**config.mk**
```make
export PLATFORM = asap7
export DESIGN_NAME = johnson_decoder
export DESIGN_NICKNAME = d
export VERILOG_FILES = /design/src/rtl/johnson_decoder.sv
export SDC_FILE = /design/constraint.sdc
export NUM_CORES = 1
export LEC_CHECK = 0
export BUFFER_PORTS_ARGS = -buffer_cell BUFx4_ASAP7_75t_R
export CAP_MARGIN = 20
export CORE_MARGIN = 1
export CORE_UTILIZATION = 35
export CORNER = WC
export DETAILED_ROUTE_END_ITERATION = 10
export HOLD_SLACK_MARGIN = 12.0
export SYNTH_ARGS = -nofsm -noshare
export SYNTH_HDL_FRONTEND = slang
export SYNTH_SLANG_ARGS = --single-unit
```
**constraint.sdc**
```tcl
# times in ps, capacitances in fF
create_clock -name clk -period 1680 [get_ports clk]
set_clock_uncertainty 15 [all_clocks]
set_input_delay 168 -clock clk [delete_from_list [all_inputs] [get_ports clk]]
set_output_delay 168 -clock clk [all_outputs]
set_load 1 [all_outputs]
```
**src/rtl/johnson_decoder.sv**
```systemverilog
// johnson_decoder
//   Receive-side partner of a Johnson counter. Registers an N-bit Johnson code
//   word, converts it to a phase index 0..2N-1, and flags illegal words
//   (code_err) and out-of-sequence steps (step_err). A three-state lock FSM
//   qualifies the incoming stream.
//   Two-stage pipeline: stage 1 captures code_in on sample_en; stage 2 decodes,
//   checks and drives the registered outputs (2-cycle latency).
//   Optional feature macro: JOHNSON_DEC_BIDIR_EN
//     defined   -> down steps (prev-1 mod 2N) are also accepted and a 'dir'
//                  port reports the last accepted step direction (1 = down)
//     undefined -> a down step is a step_err and 'dir' does not exist
module johnson_decoder #(
  parameter int N        = 8,
  parameter int LOCK_CNT = 4,
  localparam int W       = $clog2(2*N)
) (
  input  logic         clk,
  input  logic         reset,
  input  logic [N-1:0] code_in,
  input  logic         sample_en,
  output logic [W-1:0] count_out,
  output logic         count_vld,
  output logic         locked,
  output logic         code_err,
  output logic         step_err,
  output logic [7:0]   err_count
`ifdef JOHNSON_DEC_BIDIR_EN
  ,
  output logic         dir
`endif
);

  typedef enum logic [1:0] {
    ST_UNLOCKED = 2'd0,
    ST_LOCKING  = 2'd1,
    ST_LOCKED   = 2'd2
  } lockState_t;

  localparam logic [W-1:0] LP_LAST_IDX = W'(2*N-1);
  localparam logic [3:0]   LP_LOCK_CNT = 4'(LOCK_CNT);

  // Stage 1 registers
  logic         r_s1Vld;
  logic [N-1:0] r_s1Code;

  // Stage 2 state
  lockState_t   r_state;
  logic [3:0]   r_run;
  logic [W-1:0] r_prev;

  // Decode / check wires
  logic         w_msb;
  logic [N-1:0] w_word;
  logic [N-1:0] w_wordInc;
  logic         w_legal;
  logic [W-1:0] w_pop;
  logic [W-1:0] w_idx;
  logic [W-1:0] w_prevUp;
  logic [W-1:0] w_prevDown;
  logic         w_isEq;
  logic         w_isUp;
  logic         w_isDown;
  logic         w_stepOk;
  logic         w_stepErr;
  logic         w_codeErr;
  logic [3:0]   w_runInc;

  // Stage 1: capture the code word; an idle cycle leaves the word but clears valid
  always_ff @(posedge clk) begin
    if (reset) begin
      r_s1Vld  <= 1'b0;
      r_s1Code <= '0;
    end else begin
      r_s1Vld <= sample_en;
      if (sample_en) begin
        r_s1Code <= code_in;
      end
    end
  end

  // Legality test, popcount decode and step classification of the stage-1 word
  always_comb begin
    w_msb     = r_s1Code[N-1];
    // With the MSB set the word is in its "ones draining" half; invert it so a
    // single packed-ones-at-LSB test covers both halves.
    w_word    = w_msb ? ~r_s1Code : r_s1Code;
    w_wordInc = w_word + {{(N-1){1'b0}}, 1'b1};
    w_legal   = ((w_word & w_wordInc) == '0);

    w_pop = '0;
    for (int i = 0; i < N; i++) begin
      w_pop = w_pop + W'(r_s1Code[i]);
    end
    // MSB set implies popcount >= 1, so (2N-1 - p) + 1 never leaves W bits
    w_idx = w_msb ? ((LP_LAST_IDX - w_pop) + {{(W-1){1'b0}}, 1'b1}) : w_pop;

    w_prevUp   = (r_prev == LP_LAST_IDX) ? '0 : (r_prev + {{(W-1){1'b0}}, 1'b1});
    w_prevDown = (r_prev == '0) ? LP_LAST_IDX : (r_prev - {{(W-1){1'b0}}, 1'b1});

    w_isEq   = (w_idx == r_prev);
    w_isUp   = (w_idx == w_prevUp);
    w_isDown = (w_idx == w_prevDown);
`ifdef JOHNSON_DEC_BIDIR_EN
    w_stepOk = w_isEq || w_isUp || w_isDown;
`else
    w_stepOk = w_isEq || w_isUp;
`endif

    // Code errors take priority; step errors are only meaningful once a prev exists
    w_codeErr = r_s1Vld && !w_legal;
    w_stepErr = r_s1Vld && w_legal && !w_stepOk && (r_state != ST_UNLOCKED);
    w_runInc  = r_run + 4'd1;
  end

  // Stage 2: lock FSM plus registered count/flag outputs
  always_ff @(posedge clk) begin
    if (reset) begin
      r_state   <= ST_UNLOCKED;
      r_run     <= 4'd0;
      r_prev    <= '0;
      count_out <= '0;
      count_vld <= 1'b0;
      locked    <= 1'b0;
      code_err  <= 1'b0;
      step_err  <= 1'b0;
    end else begin
      count_vld <= 1'b0;
      code_err  <= 1'b0;
      step_err  <= 1'b0;
      if (r_s1Vld) begin
        if (!w_legal) begin
          code_err <= 1'b1;
          r_state  <= ST_UNLOCKED;
          r_run    <= 4'd0;
          locked   <= 1'b0;
        end else begin
          count_vld <= 1'b1;
          count_out <= w_idx;
          r_prev    <= w_idx;
          case (r_state)
            ST_UNLOCKED: begin
              r_run <= 4'd1;
              if (LP_LOCK_CNT == 4'd1) begin
                r_state <= ST_LOCKED;
                locked  <= 1'b1;
              end else begin
                r_state <= ST_LOCKING;
              end
            end
            ST_LOCKING: begin
              if (w_stepOk) begin
                r_run <= w_runInc;
                if (w_runInc == LP_LOCK_CNT) begin
                  r_state <= ST_LOCKED;
                  locked  <= 1'b1;
                end
              end else begin
                step_err <= 1'b1;
                r_state  <= ST_UNLOCKED;
                r_run    <= 4'd0;
              end
            end
            ST_LOCKED: begin
              if (!w_stepOk) begin
                step_err <= 1'b1;
                r_state  <= ST_UNLOCKED;
                r_run    <= 4'd0;
                locked   <= 1'b0;
              end
            end
            default: begin
              r_state <= ST_UNLOCKED;
              r_run   <= 4'd0;
              locked  <= 1'b0;
            end
          endcase
        end
      end
    end
  end

  // Saturating error tally; one increment per code_err or step_err pulse
  always_ff @(posedge clk) begin
    if (reset) begin
      err_count <= 8'd0;
    end else if ((w_codeErr || w_stepErr) && (err_count != 8'hFF)) begin
      err_count <= err_count + 8'd1;
    end
  end

`ifdef JOHNSON_DEC_BIDIR_EN
  // Direction of the last accepted step; equal-index samples leave it alone
  always_ff @(posedge clk) begin
    if (reset) begin
      dir <= 1'b0;
    end else if (r_s1Vld && w_legal && w_stepOk && (r_state != ST_UNLOCKED) && !w_isEq) begin
      dir <= w_isUp ? 1'b0 : 1'b1;
    end
  end
`endif

endmodule

```
# After elaboration in Yosys (flattened, before gate mapping)

Index checks and enable logic that the tools add are counted.

Register bits: 31
Output and inout port bits: 16

Add/subtract/negate cells: 13
Equal/unequal tests: 12
Mux-type cells: 20
Bitwise gates (word level): 5
Reductions and logical operators: 19

Operator list:

| operator            | count |
|---|---|
| $mux 4              | 5 |
| $add 4x1->4         | 4 |
| $add 8x1->8 const B | 2 |
| $add 4x1->4 const B | 3 |
| $pmux 4 s3          | 1 |
| $ne 3x3->1 const B  | 3 |
| $and 8x8->8         | 1 |
| $eq 4x4->1          | 2 |
| $logic_not 8->1     | 1 |
| $mux 2              | 4 |
| $mux 8              | 1 |
| $ne 8x8->1 const B  | 1 |
| $not 8->8           | 1 |
| $mux 1              | 7 |
| $pmux 2 s3          | 1 |
| $logic_and 1x1->1   | 5 |
| $reduce_and 5->1    | 1 |
| $add 3x1->4         | 1 |
| $eq 4x3->1 const B  | 1 |
| $eq 4x4->1 const B  | 1 |
| $ne 4x4->1 const B  | 1 |
| $reduce_and 2->1    | 2 |
| $reduce_or 2->1     | 2 |
| $reduce_or 4->1     | 1 |
| 13 further kinds    | 17 |

# Longest topological paths before layout

Gate-level depths: netlist (run 1).

Word-level depth: 17
Depth in mapped cells: 16

# Worst setup path before layout (run 1)

Ideal clock, no wire load.

Kind: flip-flop to flip-flop
Start: reg r_s1Code[0]
End: reg err_count[4]
Library setup time: 26.8 ps
Arrival time: 1026.5 ps
Data required time: 1638.2 ps
Path slack: 611.6 ps
Stages on the path, launching flop included: 17
Buffers on the path: 2
Period minus slack after synthesis: 1068.4 ps
Cells stage by stage: DFFHQNx1 FAx1 INVx1 FAx1 FAx1 OR2x2 FAx1 INVx1 AO21x1 XNOR2x2 AO32x1 OA211x2 OA31x2 BUFx6f OAI21x1 OA211x2 BUFx6f

Word-level cells in the longest chain between the ends: 17
Elaborated cells on any way between the ends: 26
Those cells by class: 10 x add/sub; 2 x eq/ne; 2 x mux; 2 x bitwise; 10 x reduce/logical

RTL lines:

| element                         | line     | text |
|---|---|---|
| from (decl)                     | 44       | `logic [N-1:0] r_s1Code;` |
| from (signal assigned)          | 76       | `r_s1Code <= code_in;` |
| $add 1x1->2                     | 92       | `w_pop = w_pop + W'(r_s1Code[i]);` |
| $add 2x1->3                     | 92       |  |
| $add 3x1->4                     | 92       |  |
| $add 4x1->4 (4 in series)       | 92       |  |
| $sub 4x4->4                     | 95       | `w_idx = w_msb ? ((LP_LAST_IDX - w_pop) + {{(W-1){1'b0}}, 1'b1}) : w_pop;` |
| $add 4x1->4                     | 95       |  |
| $mux 4                          | 95       |  |
| $eq 4x4->1 (on tied branches)   | 100, 101 |  |
| $logic_or 1x1->1                | 106      | `w_stepOk = w_isEq \|\| w_isUp;` |
| $logic_not 1->1                 | 111      | `w_stepErr = r_s1Vld && w_legal && !w_stepOk && (r_state != ST_UNLOCKED);` |
| $logic_and 1x1->1 (2 in series) | 111      |  |
| $logic_or 1x1->1 (*)            | 186      | `end else if ((w_codeErr \|\| w_stepErr) && (err_count != 8'hFF)) begin` |
| $logic_and 1x1->1 (*)           | 186      |  |
| to (signal assigned)            | 187      | `err_count <= err_count + 8'd1;` |
| to (decl)                       | 26       | `output logic [7:0] err_count` |

Every way passes the cells marked *; elsewhere a longest branch is shown, timed or not.
A chain may end at the register's enable or synchronous reset.

# Final worst setup path (run 1)

Start: reg r_s1Code[1]
End: reg r_run[0]

Word-level cells in the longest chain between the ends: 15
Elaborated cells on any way between the ends: 23
Those cells by class: 10 x add/sub; 3 x eq/ne; 5 x mux; 2 x bitwise; 3 x reduce/logical

RTL lines:

| element                       | line     | text |
|---|---|---|
| $add 1x1->2                   | 92       |  |
| $add 2x1->3                   | 92       |  |
| $add 3x1->4                   | 92       |  |
| $add 4x1->4 (4 in series)     | 92       |  |
| $sub 4x4->4                   | 95       |  |
| $add 4x1->4                   | 95       |  |
| $mux 4                        | 95       |  |
| $eq 4x4->1 (on tied branches) | 100, 101 |  |
| $logic_or 1x1->1              | 106      |  |
| $mux 4                        | 151      | `if (w_stepOk) begin` |
| $pmux 4 s3                    | 140      | `case (r_state)` |
| $mux 4                        | 131      | `if (!w_legal) begin` |
| to (signal assigned)          | 152      | `r_run <= w_runInc;` |
| to (decl)                     | 48       | `logic [3:0] r_run;` |

Parallel ways exist; a longest one is shown, timed or not.

==> results of run 1 <==
-- cells in the final DEF, fill, tap and decap left out --
master	netlist	layout
OA21x2	7	7
OR3x1	10	10
DFFHQNx1	31	31
OAI21x1	7	7
OAI22x1	1	1
INVx1	34	34
NAND3x1	2	2
OR4x1	4	4
AND3x1	14	14
AO21x2	3	3
XOR2x2	3	3
XNOR2x1	2	2
AOI211x1	2	2
AND4x1	3	3
AO221x1	5	5
AO211x2	2	2
OR2x2	5	5
NOR2x1	10	10
XNOR2x2	8	8
BUFx2	26	8
OA211x2	26	26
AO21x1	14	14
AND5x1	3	3
OA221x2	1	1
OA31x2	2	2
AOI21x1	2	2
NAND2x1	14	14
AO32x1	4	4
FAx1	4	4
INVx2	1	1
BUFx10	0	1
AND2x2	16	16
OR5x1	1	1
BUFx4	0	26
-- layer usage --
metal	vias to the layer above	track usage [%]
M1	924	-
M2	1209	10.8
M3	96	10.2
M4	11	2.03
M5	0	1.16
M6	0	0
M7	-	0
-- cell usage after synthesis, types with 4 or more instances --
cell type / count / area [µm²]
AND2x2: 16 / 1.40
AND3x1: 14 / 1.22
AO21x1: 14 / 1.22
AO221x1: 5 / 0.729
AO32x1: 4 / 0.467
BUFx2: 26 / 1.90
BUFx6f: 6 / 0.875
DFFHQNx1: 31 / 9.04
FAx1: 4 / 0.816
INVx1: 34 / 1.49
NAND2x1: 14 / 1.22
NOR2x1: 10 / 0.875
OA211x2: 26 / 3.03
OA21x2: 7 / 0.714
OAI21x1: 7 / 0.816
OR2x2: 5 / 0.437
OR3x1: 10 / 0.875
OR4x1: 4 / 0.408
XNOR2x2: 8 / 1.28
-- worst max-delay path by stage --
stage | from | to | slack (ps) | cells after the start
after global routing | r_s1Code[1]$_SDFFE_PP0P_ | r_run[0]$_SDFFE_PP0P_ | 449 | 14
final | r_s1Code[1]$_SDFFE_PP0P_ | r_run[0]$_SDFFE_PP0P_ | 518 | 14
after global placement | r_s1Code[1]$_SDFFE_PP0P_ | r_run[0]$_SDFFE_PP0P_ | 540 | 14
after CTS | r_s1Code[1]$_SDFFE_PP0P_ | r_run[0]$_SDFFE_PP0P_ | 513 | 14
after detailed placement | r_s1Code[1]$_SDFFE_PP0P_ | r_run[0]$_SDFFE_PP0P_ | 517 | 14
after floorplan | r_s1Code[0]$_SDFFE_PP0P_ | err_count[4]$_SDFFE_PP0P_ | 612 | 16
-- power groups by stage --
stage | combinational [mW] | sequential, mW | clock (mW)
3_3_place_gp | 0.0244 | 0.0202 | 0
2_1_floorplan | 0.0236 | 0.0196 | 0
6_report | 0.0244 | 0.0195 | 0.0109
4_1_cts | 0.0245 | 0.0195 | 0.0111
5_1_grt | 0.0256 | 0.0196 | 0.0116
3_5_place_dp | 0.0244 | 0.0202 | 0
-- area by class of cell --
cell class | instances | area (µm²) | area share [%]
tap | 70 | 2.04 | 5.72
inverter | 35 | 1.55 | 4.33
clock buffer | 8 | 0.714 | 2.00
timing repair buffer | 27 | 2.73 | 7.64
sequential | 31 | 9.04 | 25.3
multi-input combinational | 175 | 19.6 | 55.0
-- worst max-delay path: stages, from the launching register on --
cell and delay, ps:
DFFHQNx1 130, FAx1 100, INVx1 29, FAx1 87, FAx1 154, OR2x2 63, FAx1 119, INVx1 45
AO21x1 41, XNOR2x2 56, AO32x1 51, OA211x2 60, OA31x2 86, AO221x1 69, OA221x2 50
-- registers in the layout, summed over array words and instances, names as in the netlist --
name       flops
r_s1Vld        1
r_prev         4
r_s1Code       8
r_state        2
code_err       1
r_run          4
err_count      8
locked         1
step_err       1
count_vld      1
-- stage by stage --
stage | setup slack (ps) | power (mW) | hold slack [ps] | area (µm²) | util, %
after floorplan | 612 | 0.0431 | 61.3 | 33.2 | -
after detailed placement | 517 | 0.0446 | 64.1 | 35.0 | 38.3
after global placement | 540 | 0.0445 | 63.1 | 35.0 | 38.3
final | 518 | 0.0548 | 62.8 | 35.7 | 39.1
after CTS | 513 | 0.0550 | 63.7 | 35.7 | 39.1
after global routing | 449 | 0.0568 | 66.0 | 35.7 | 39.1
-- cells by family after synthesis --
| group | count (synthesis) |
|---|---|
| fa+ha+maj | 4 |
| compound gates | 76 |
| xor+xnor | 13 |
| buf+inv | 69 |
| flops | 31 |
| simple gates | 82 |
==> reports/qor.yml, run 1 <==
setup_path:
  start_kind: "flop"
  path_class: "flop to flop"
  cp.arrival_ps: 1225
  rr_endpoint: "r_run[0]$_SDFFE_PP0P_"
  endpoint_kind: "flop"
  critPathMaxFanout: 24
  r2r_cells: 14
  rrSetupSlack_ps: 518
  required_ps: 1743
  timing.rr.start: "r_s1Code[1]$_SDFFE_PP0P_"
min_path:
  hold_class: "flop to flop"
  whs_endpoint: "err_count[7]$_SDFFE_PP0P_"
  hp-start: "err_count[7]$_SDFFE_PP0P_"
  min_delay_path_depth: 1
sta:
  tightest_slew_ps: 223
  finalCritPeriodShare_pct: 69.2
  slew-limit-headroom_pct: 30.2
  rsz0062_at_grt: "false"
  finalHoldViolCount: 0
  period_needed_ps: 1162
  drv_slew: 0
  setup_violations: 0
  clock.fmax_mhz: 860
  fin_tns_setup_ps: 0
route:
  wl_um: 538
  first_pass_iters: 4
  drtAntennaViolNets: 0
  wl_per_cell_um: 1.55
  wl_m4_um: 45
  wl_m3_um: 270
  drt-m2-wl_um: 212
  topRoutingLayerUsed: "M5"
  route.detailed.drc: 0
  route.vias.total: 2240
  viasPerCell: 6.47
  drt_iter0_drc: 37
power:
  pwr-share-clk_pct: 20.0
  power_frac_seq_pct: 35.5
  peakVddDrop_uv: 318
  p_leak_nw: 455
  p_int_mw: 0.0356
  switching_share_pct: 34.2
  pwr-share-comb_pct: 44.5
  power_density_mw_per_mm2: 1540
  power_switching_mw: 0.0187
clock_tree:
  path_clk_slew_ps: 46
  cts.sinks: 31
  h-tree-depth: 2
  clk_latency_ps: 75
  cts_resized: 0
  hold_buffers: 0
  postCtsSetupRepairBufs: 0
  cts-root-buf: "BUFx2"
  cts_tree: "built"
  cts_buffer_depth: 2
  cts_made_buffers: 5
global_route:
  grt-ovfl-total: 0
  grt_max_degree: 25
  grt_pass1_vias: 2032
  grt_use_total_pct: 4.98
  grt_pass1_wl_um: 909
placed_design:
  dpl.cell_count: 338
  hpwl_um: 416
  gp_congestion: 0.544
  port_buffers: 26
synth:
  synthCells: 275
  yosys.area_share.adder_pct: 2.46
  synth_cell_type_count: 34
  syn_area_um2: 33.2
  syn-num-nets: 290
  synth_compound_area_share_pct: 27.6
  synthArstFlopShare_pct: 0
  yosys.area_share.simple_pct: 22.7
  seq_area_frac_synth_pct: 27.3
  synth_comb_area_leader: "compound AO/OA/AOI/OAI gates"
  dominantRegCellSynth: "DFFHQNx1"
  synth_seq_cells: 31
  synth-xor-area-share_pct: 6.38
  syn_area_per_cell_um2: 0.121
  ys_warn_count: 1
flow_run:
  cap_violations: 0
die:
  io_pins: 27
  dieArea_um2: 138
  rows: 35
  core_um2: 91.3
  die_x_um: 11.7
  die_y_um: 11.7
  initial_core_util_pct: 36.3
layout:
  area_delta_synth_final_pct: 7.65
  fill_cells: 464
  diodes: 0
  drive_above_1_share_pct: 39.5
  final_nets: 290
  fin_cells: 346
run_status:
  status: "finished, final reports clean"
(Power assumes the default switching activity.)
==> run 2, diff against run 1 <==
==> constraint.sdc (replaced) <==
# times in ps, capacitances in fF
create_clock -name clk -period 1213 [get_ports clk]
set_clock_uncertainty 15 [all_clocks]
set_input_delay 121.3 -clock clk [delete_from_list [all_inputs] [get_ports clk]]
set_output_delay 121.3 -clock clk [all_outputs]
set_load 1 [all_outputs]
==> run 2 against run 1 <==
Against the previous run: fmax rose by 1.8%; register-to-register slack got worse by 450 ps; non-clock buffer count rose by 1; sequential power is 37% higher; sequential share of layout area barely moved; critical path type unchanged; largest power group unchanged.
==> reports/qor.yml, run 2 (synthesis results as in run 1) <==
run_status:
  status: "finished, final reports clean"
sta:
  fin_tns_setup_ps: 0  # unchanged
  tightest_slew_ps: 221  # -2.00 ps
  setup_violations: 0  # unchanged
  period_needed_ps: 1141  # -21.0 ps
  slew-limit-headroom_pct: 30.8  # +0.63 points
  clock.fmax_mhz: 876  # +1.8%
  rsz0062_at_grt: "false"
  setup_slack_ps: 71.8  # -446 ps
  finalCritPeriodShare_pct: 94.1  # +25 points
  drv_slew: 0  # unchanged
  finalHoldViolCount: 0  # unchanged
setup_path:
  cp.arrival_ps: 1200  # -25 ps
  critPathSlowestCell: "FAx1"
  start_kind: "flop"
  endpoint_kind: "flop"
  critPathMaxFanout: 24  # unchanged
  path_class: "flop to flop"
  path_cells: "FAx1, INVx1, FAx1, FAx1, OR2x2, FAx1, INVx1, AO21x1, XNOR2x2, AO32x1, OA211x2, OA31x2, AO221x1, OA221x2"
  required_ps: 1272  # -471 ps
  critPathMaxStageDelay_ps: 151  # -3 ps
  path_common_cell: "FAx1"
power:
  peakVddDrop_uv: 503  # +58%
  power_density_mw_per_mm2: 2100  # +37%
  p_leak_nw: 455  # about the same
layout:
  reg.largest.list: "err_count (8), r_s1Code (8)"
  final_nets: 291  # +0.34%
  layout_commonest_cell: "INVx1"
  finalInstanceArea_um2: 35.7  # about the same
  diodes: 0  # unchanged
  fin_cells: 347  # +0.29%
  drive_above_1_share_pct: 39.7  # +0.22 points
  fill_cells: 465  # +0.22%
  area_delta_synth_final_pct: 7.74  # about the same
  layout_common_cells: "INVx1 (34), DFFHQNx1 (31), OA211x2 (26), BUFx4 (26), AND2x2 (16)"
global_route:
  grt_pass1_wl_um: 923  # +1.5%
  grt_pass1_vias: 2146  # +5.6%
  grt_use_total_pct: 5.09  # +0.11 points
  grt_max_degree: 25  # unchanged
  grt-ovfl-total: 0  # unchanged
placed_design:
  dpl_cell_area_um2: 35.1  # +0.21%
  hpwl_um: 421  # +1.2%
  port_buffers: 26  # unchanged
  gp_congestion: 0.544  # -0.11%
  dp_slack_ps: 80.7  # -436 ps
  dpl.cell_count: 339  # +0.30%
clock_tree:
  cts_tree: "built"
  clk_latency_ps: 76  # about the same
  path_clk_slew_ps: 46  # about the same
  cts_resized: 0  # unchanged
  cts-root-buf: "BUFx2"
  h-tree-depth: 2  # unchanged
  cts.sinks: 31  # unchanged
  postCtsSetupRepairBufs: 0  # unchanged
  cts_made_buffers: 5  # unchanged
  cts_buffer_depth: 2  # unchanged
  hold_buffers: 0  # unchanged
die:
  initial_core_util_pct: 36.3  # unchanged
  die_x_um: 11.7  # unchanged
  rows: 35  # unchanged
  die_y_um: 11.7  # unchanged
  io_pins: 27  # unchanged
  dieArea_um2: 138  # unchanged
  core_um2: 91.3  # unchanged
route:
  route.vias.total: 2243  # +0.13%
  drtAntennaViolNets: 0  # unchanged
  wl_per_cell_um: 1.58  # +1.6%
  wl_um: 548  # +1.9%
  first_pass_iters: 4  # unchanged
  route.detailed.drc: 0  # unchanged
  viasPerCell: 6.46  # -0.15%
  drt_iter0_drc: 51  # +38%
flow_run:
  cap_violations: 0  # unchanged
min_path:
  hold_class: "input pin to flop"
-- run 2: cell type report --
cell class / count / area, µm² / share of cell area (%)
Tap cell: 70 / 2.04 / 5.71
Clock buffer: 8 / 0.671 / 1.88
Timing Repair Buffer: 28 / 2.80 / 7.84
Multi-Input combinational cell: 175 / 19.6 / 54.9
Sequential cell: 31 / 9.04 / 25.3
Inverter: 35 / 1.55 / 4.33
-- run 2: metrics by stage --
stage               hold WS [ps]  utilization, %  total power [mW]
global route                55.1            39.1            0.0778
global placement            63.2            38.4            0.0616
CTS                         56.3            39.1            0.0752
detailed placement          64.1            38.4            0.0617
floorplan                   61.3               -            0.0596
finish                      57.0            39.1            0.0751
-- run 2: worst max-delay path: cells and delay by family, from the launching register on --
kind            cells  cell delay, ps
compound gates      6             360
buf+inv             2              75
fa+ha+maj           4             446
xor+xnor            1              56
simple gates        1              63
flops               1             118
-- run 2: final timing paths --
kind                              from                        end  slack (ps)  cells past startpoint
max reg2reg   r_s1Code[0]$_SDFFE_PP0P_      r_run[0]$_SDFFE_PP0P_          72                     14
max           r_s1Code[0]$_SDFFE_PP0P_      r_run[0]$_SDFFE_PP0P_          72                     14
min                              reset  err_count[7]$_SDFFE_PP0P_          57                      2
min reg2reg  err_count[7]$_SDFFE_PP0P_  err_count[7]$_SDFFE_PP0P_          64                      1
-- run 2: layer usage --
layer | up-vias | routed length, µm | global-route usage, % | part of all wire (%)
M7 | - | 0 | 0 | 0
M6 | 0 | 0 | 0 | 0
M5 | 0 | 17 | 1.64 | 3.1
M4 | 20 | 46 | 2.09 | 8.4
M3 | 107 | 268 | 10.0 | 49
M2 | 1190 | 215 | 11.0 | 39
M1 | 926 | - | - | -
-- run 2: where the power goes --
part	total (mW)	switching, mW	internal, mW
Sequential	0.0268	0.00175	0.0250
Clock	0.0144	0.00813	0.00623
Combinational	0.0339	0.0164	0.0171
Total	0.0751	0.0263	0.0483
==> run 3, diff against run 2 <==
--- a/config.mk
+++ b/config.mk
@@ -5,6 +5,7 @@
 export SDC_FILE = /design/constraint.sdc
 export NUM_CORES = 1
 export LEC_CHECK = 0
+export ABC_CLOCK_PERIOD_IN_PS = 1213
 export BUFFER_PORTS_ARGS = -buffer_cell BUFx4_ASAP7_75t_R
 export CAP_MARGIN = 20
 export CORE_MARGIN = 1
@@ -12,6 +13,7 @@
 export CORNER = WC
 export DETAILED_ROUTE_END_ITERATION = 10
 export HOLD_SLACK_MARGIN = 12.0
+export RECOVER_POWER = 50
 export SYNTH_ARGS = -nofsm -noshare
 export SYNTH_HDL_FRONTEND = slang
 export SYNTH_SLANG_ARGS = --single-unit
==> run 3 against run 2 <==
Against the previous run: critical path type unchanged; critical endpoint unchanged; core utilization about the same; final cell count unchanged; wire length unchanged; first-iteration DRC count unchanged; sequential share of layout area about the same; via count unchanged; largest cell class unchanged; cell area about the same; sequential cell count unchanged.
==> reports/qor.yml, run 3 (synthesis results as in run 1) <==
route:
  drt_iter0_drc: 51  # unchanged
  drtAntennaViolNets: 0  # unchanged
  wl_per_cell_um: 1.58  # unchanged
  route.vias.total: 2243  # unchanged
  first_pass_iters: 4  # unchanged
  wl_um: 548  # unchanged
  route.detailed.drc: 0  # unchanged
  viasPerCell: 6.46  # unchanged
layout:
  drive_above_1_share_pct: 39.7  # unchanged
  diodes: 0  # unchanged
  finalInstanceArea_um2: 35.7  # about the same
  fill_cells: 464  # -0.22%
  area_delta_synth_final_pct: 7.65  # about the same
  reg.largest.list: "err_count (8), r_s1Code (8)"
  layout_commonest_cell: "INVx1"
  fin_cells: 347  # unchanged
  fin_util_pct: 39.1  # about the same
  layout_common_cells: "INVx1 (34), DFFHQNx1 (31), OA211x2 (26)"
  final_nets: 291  # unchanged
sta:
  slew-limit-headroom_pct: 30.6  # -0.24 points
  clock.fmax_mhz: 876  # about the same
  drv_slew: 0  # unchanged
  tightest_slew_ps: 222  # +0.759 ps
  finalHoldViolCount: 0  # unchanged
  setup_slack_ps: 71.8  # -0.0228 ps
  finalCritPeriodShare_pct: 94.1  # about the same
  fin_tns_setup_ps: 0  # unchanged
  setup_violations: 0  # unchanged
  period_needed_ps: 1141  # +0.0228 ps
  whs_ps: 59.7  # +2.65 ps
  rsz0062_at_grt: "false"
die:
  core_um2: 91.3  # unchanged
  io_pins: 27  # unchanged
  rows: 35  # unchanged
  initial_core_util_pct: 36.3  # unchanged
  dieArea_um2: 138  # unchanged
  die_x_um: 11.7  # unchanged
  die_y_um: 11.7  # unchanged
global_route:
  m4_usage_pct: 2.09  # unchanged
  use_m2_pct: 11.0  # unchanged
  grt_pass1_vias: 2146  # unchanged
  grt_use_total_pct: 5.09  # unchanged
  top_usage_layer: "M2"
  use_m3_pct: 10.0  # unchanged
  grt_max_degree: 25  # unchanged
  grt-ovfl-total: 0  # unchanged
  grt_pass1_wl_um: 923  # unchanged
clock_tree:
  cts_made_buffers: 5  # unchanged
  cts_tree: "built"
  h-tree-depth: 2  # unchanged
  hold_buffers: 0  # unchanged
  clk_latency_ps: 76  # about the same
  cts_buffer_depth: 2  # unchanged
  cts-root-buf: "BUFx2"
  postCtsSetupRepairBufs: 0  # unchanged
  cts.sinks: 31  # unchanged
  cts_resized: 0  # unchanged
  path_clk_slew_ps: 46  # about the same
setup_path:
  crit_family: "adder cells"
  critPathSlowestCell: "FAx1"
  endpoint_kind: "flop"
  critPathMaxStageDelay_ps: 151  # about the same
  path_common_cell: "FAx1"
  cp.arrival_ps: 1200  # about the same
  required_ps: 1272  # about the same
  start_kind: "flop"
  path_cells: "FAx1, INVx1, FAx1, FAx1, OR2x2, FAx1, INVx1, AO21x1, XNOR2x2, AO32x1, OA211x2, OA31x2, AO221x1, OA221x2"
  path_class: "flop to flop"
  crit_buf_inv: 2  # unchanged
  critPathMaxFanout: 24  # unchanged
placed_design:
  gp_congestion: 0.544  # unchanged
  dpl.cell_count: 339  # unchanged
  dp_slack_ps: 80.7  # unchanged
  hpwl_um: 421  # unchanged
  dpl_cell_area_um2: 35.1  # unchanged
  port_buffers: 26  # unchanged
power:
  peakVddDrop_uv: 503  # about the same
  p_leak_nw: 454  # -0.16%
  power_density_mw_per_mm2: 2100  # about the same
  p_total_mw: 0.0751  # about the same
run_status:
  status: "finished, final reports clean"
flow_run:
  cap_violations: 0  # unchanged
min_path:
  hold_class: "input pin to flop"
-- run 3: report_power, final --
part / internal (mW) / switching [mW]
Combinational: 0.0171 / 0.0164
Clock: 0.00623 / 0.00813
Sequential: 0.0250 / 0.00175
Total: 0.0483 / 0.0263
-- run 3: layer usage --
layer,wire length (µm),vias to the layer above
M7,0,-
M5,17,0
M2,215,1190
M3,268,107
M6,0,0
M4,46,20
M1,-,926
-- run 3: final timing paths --
path / start / endpoint / slack [ps] / depth (start not counted)
max: r_s1Code[0]$_SDFFE_PP0P_ / r_run[0]$_SDFFE_PP0P_ / 72 / 14
min: reset / err_count[7]$_SDFFE_PP0P_ / 60 / 2
max reg2reg: r_s1Code[0]$_SDFFE_PP0P_ / r_run[0]$_SDFFE_PP0P_ / 72 / 14
min reg2reg: err_count[7]$_SDFFE_PP0P_ / err_count[7]$_SDFFE_PP0P_ / 64 / 1
-- run 3: area by class of cell --
class | count | area [µm²] | share of cell area [%]
Multi-Input combinational cell | 175 | 19.6 | 55.0
Sequential cell | 31 | 9.04 | 25.3
Timing Repair Buffer | 28 | 2.77 | 7.76
Tap cell | 70 | 2.04 | 5.72
Inverter | 35 | 1.55 | 4.33
Clock buffer | 8 | 0.671 | 1.88
-- run 3: worst register-to-register path: cells and delay by family, from the launching register on --
kind | cells | stage delay (ps)
adders and majority gates | 4 | 447
DFF | 1 | 118
buffers and inverters | 2 | 75
xor gates and xnor gates | 1 | 56
AOI/OAI and AO/OA | 6 | 365
and+or+nand+nor | 1 | 63
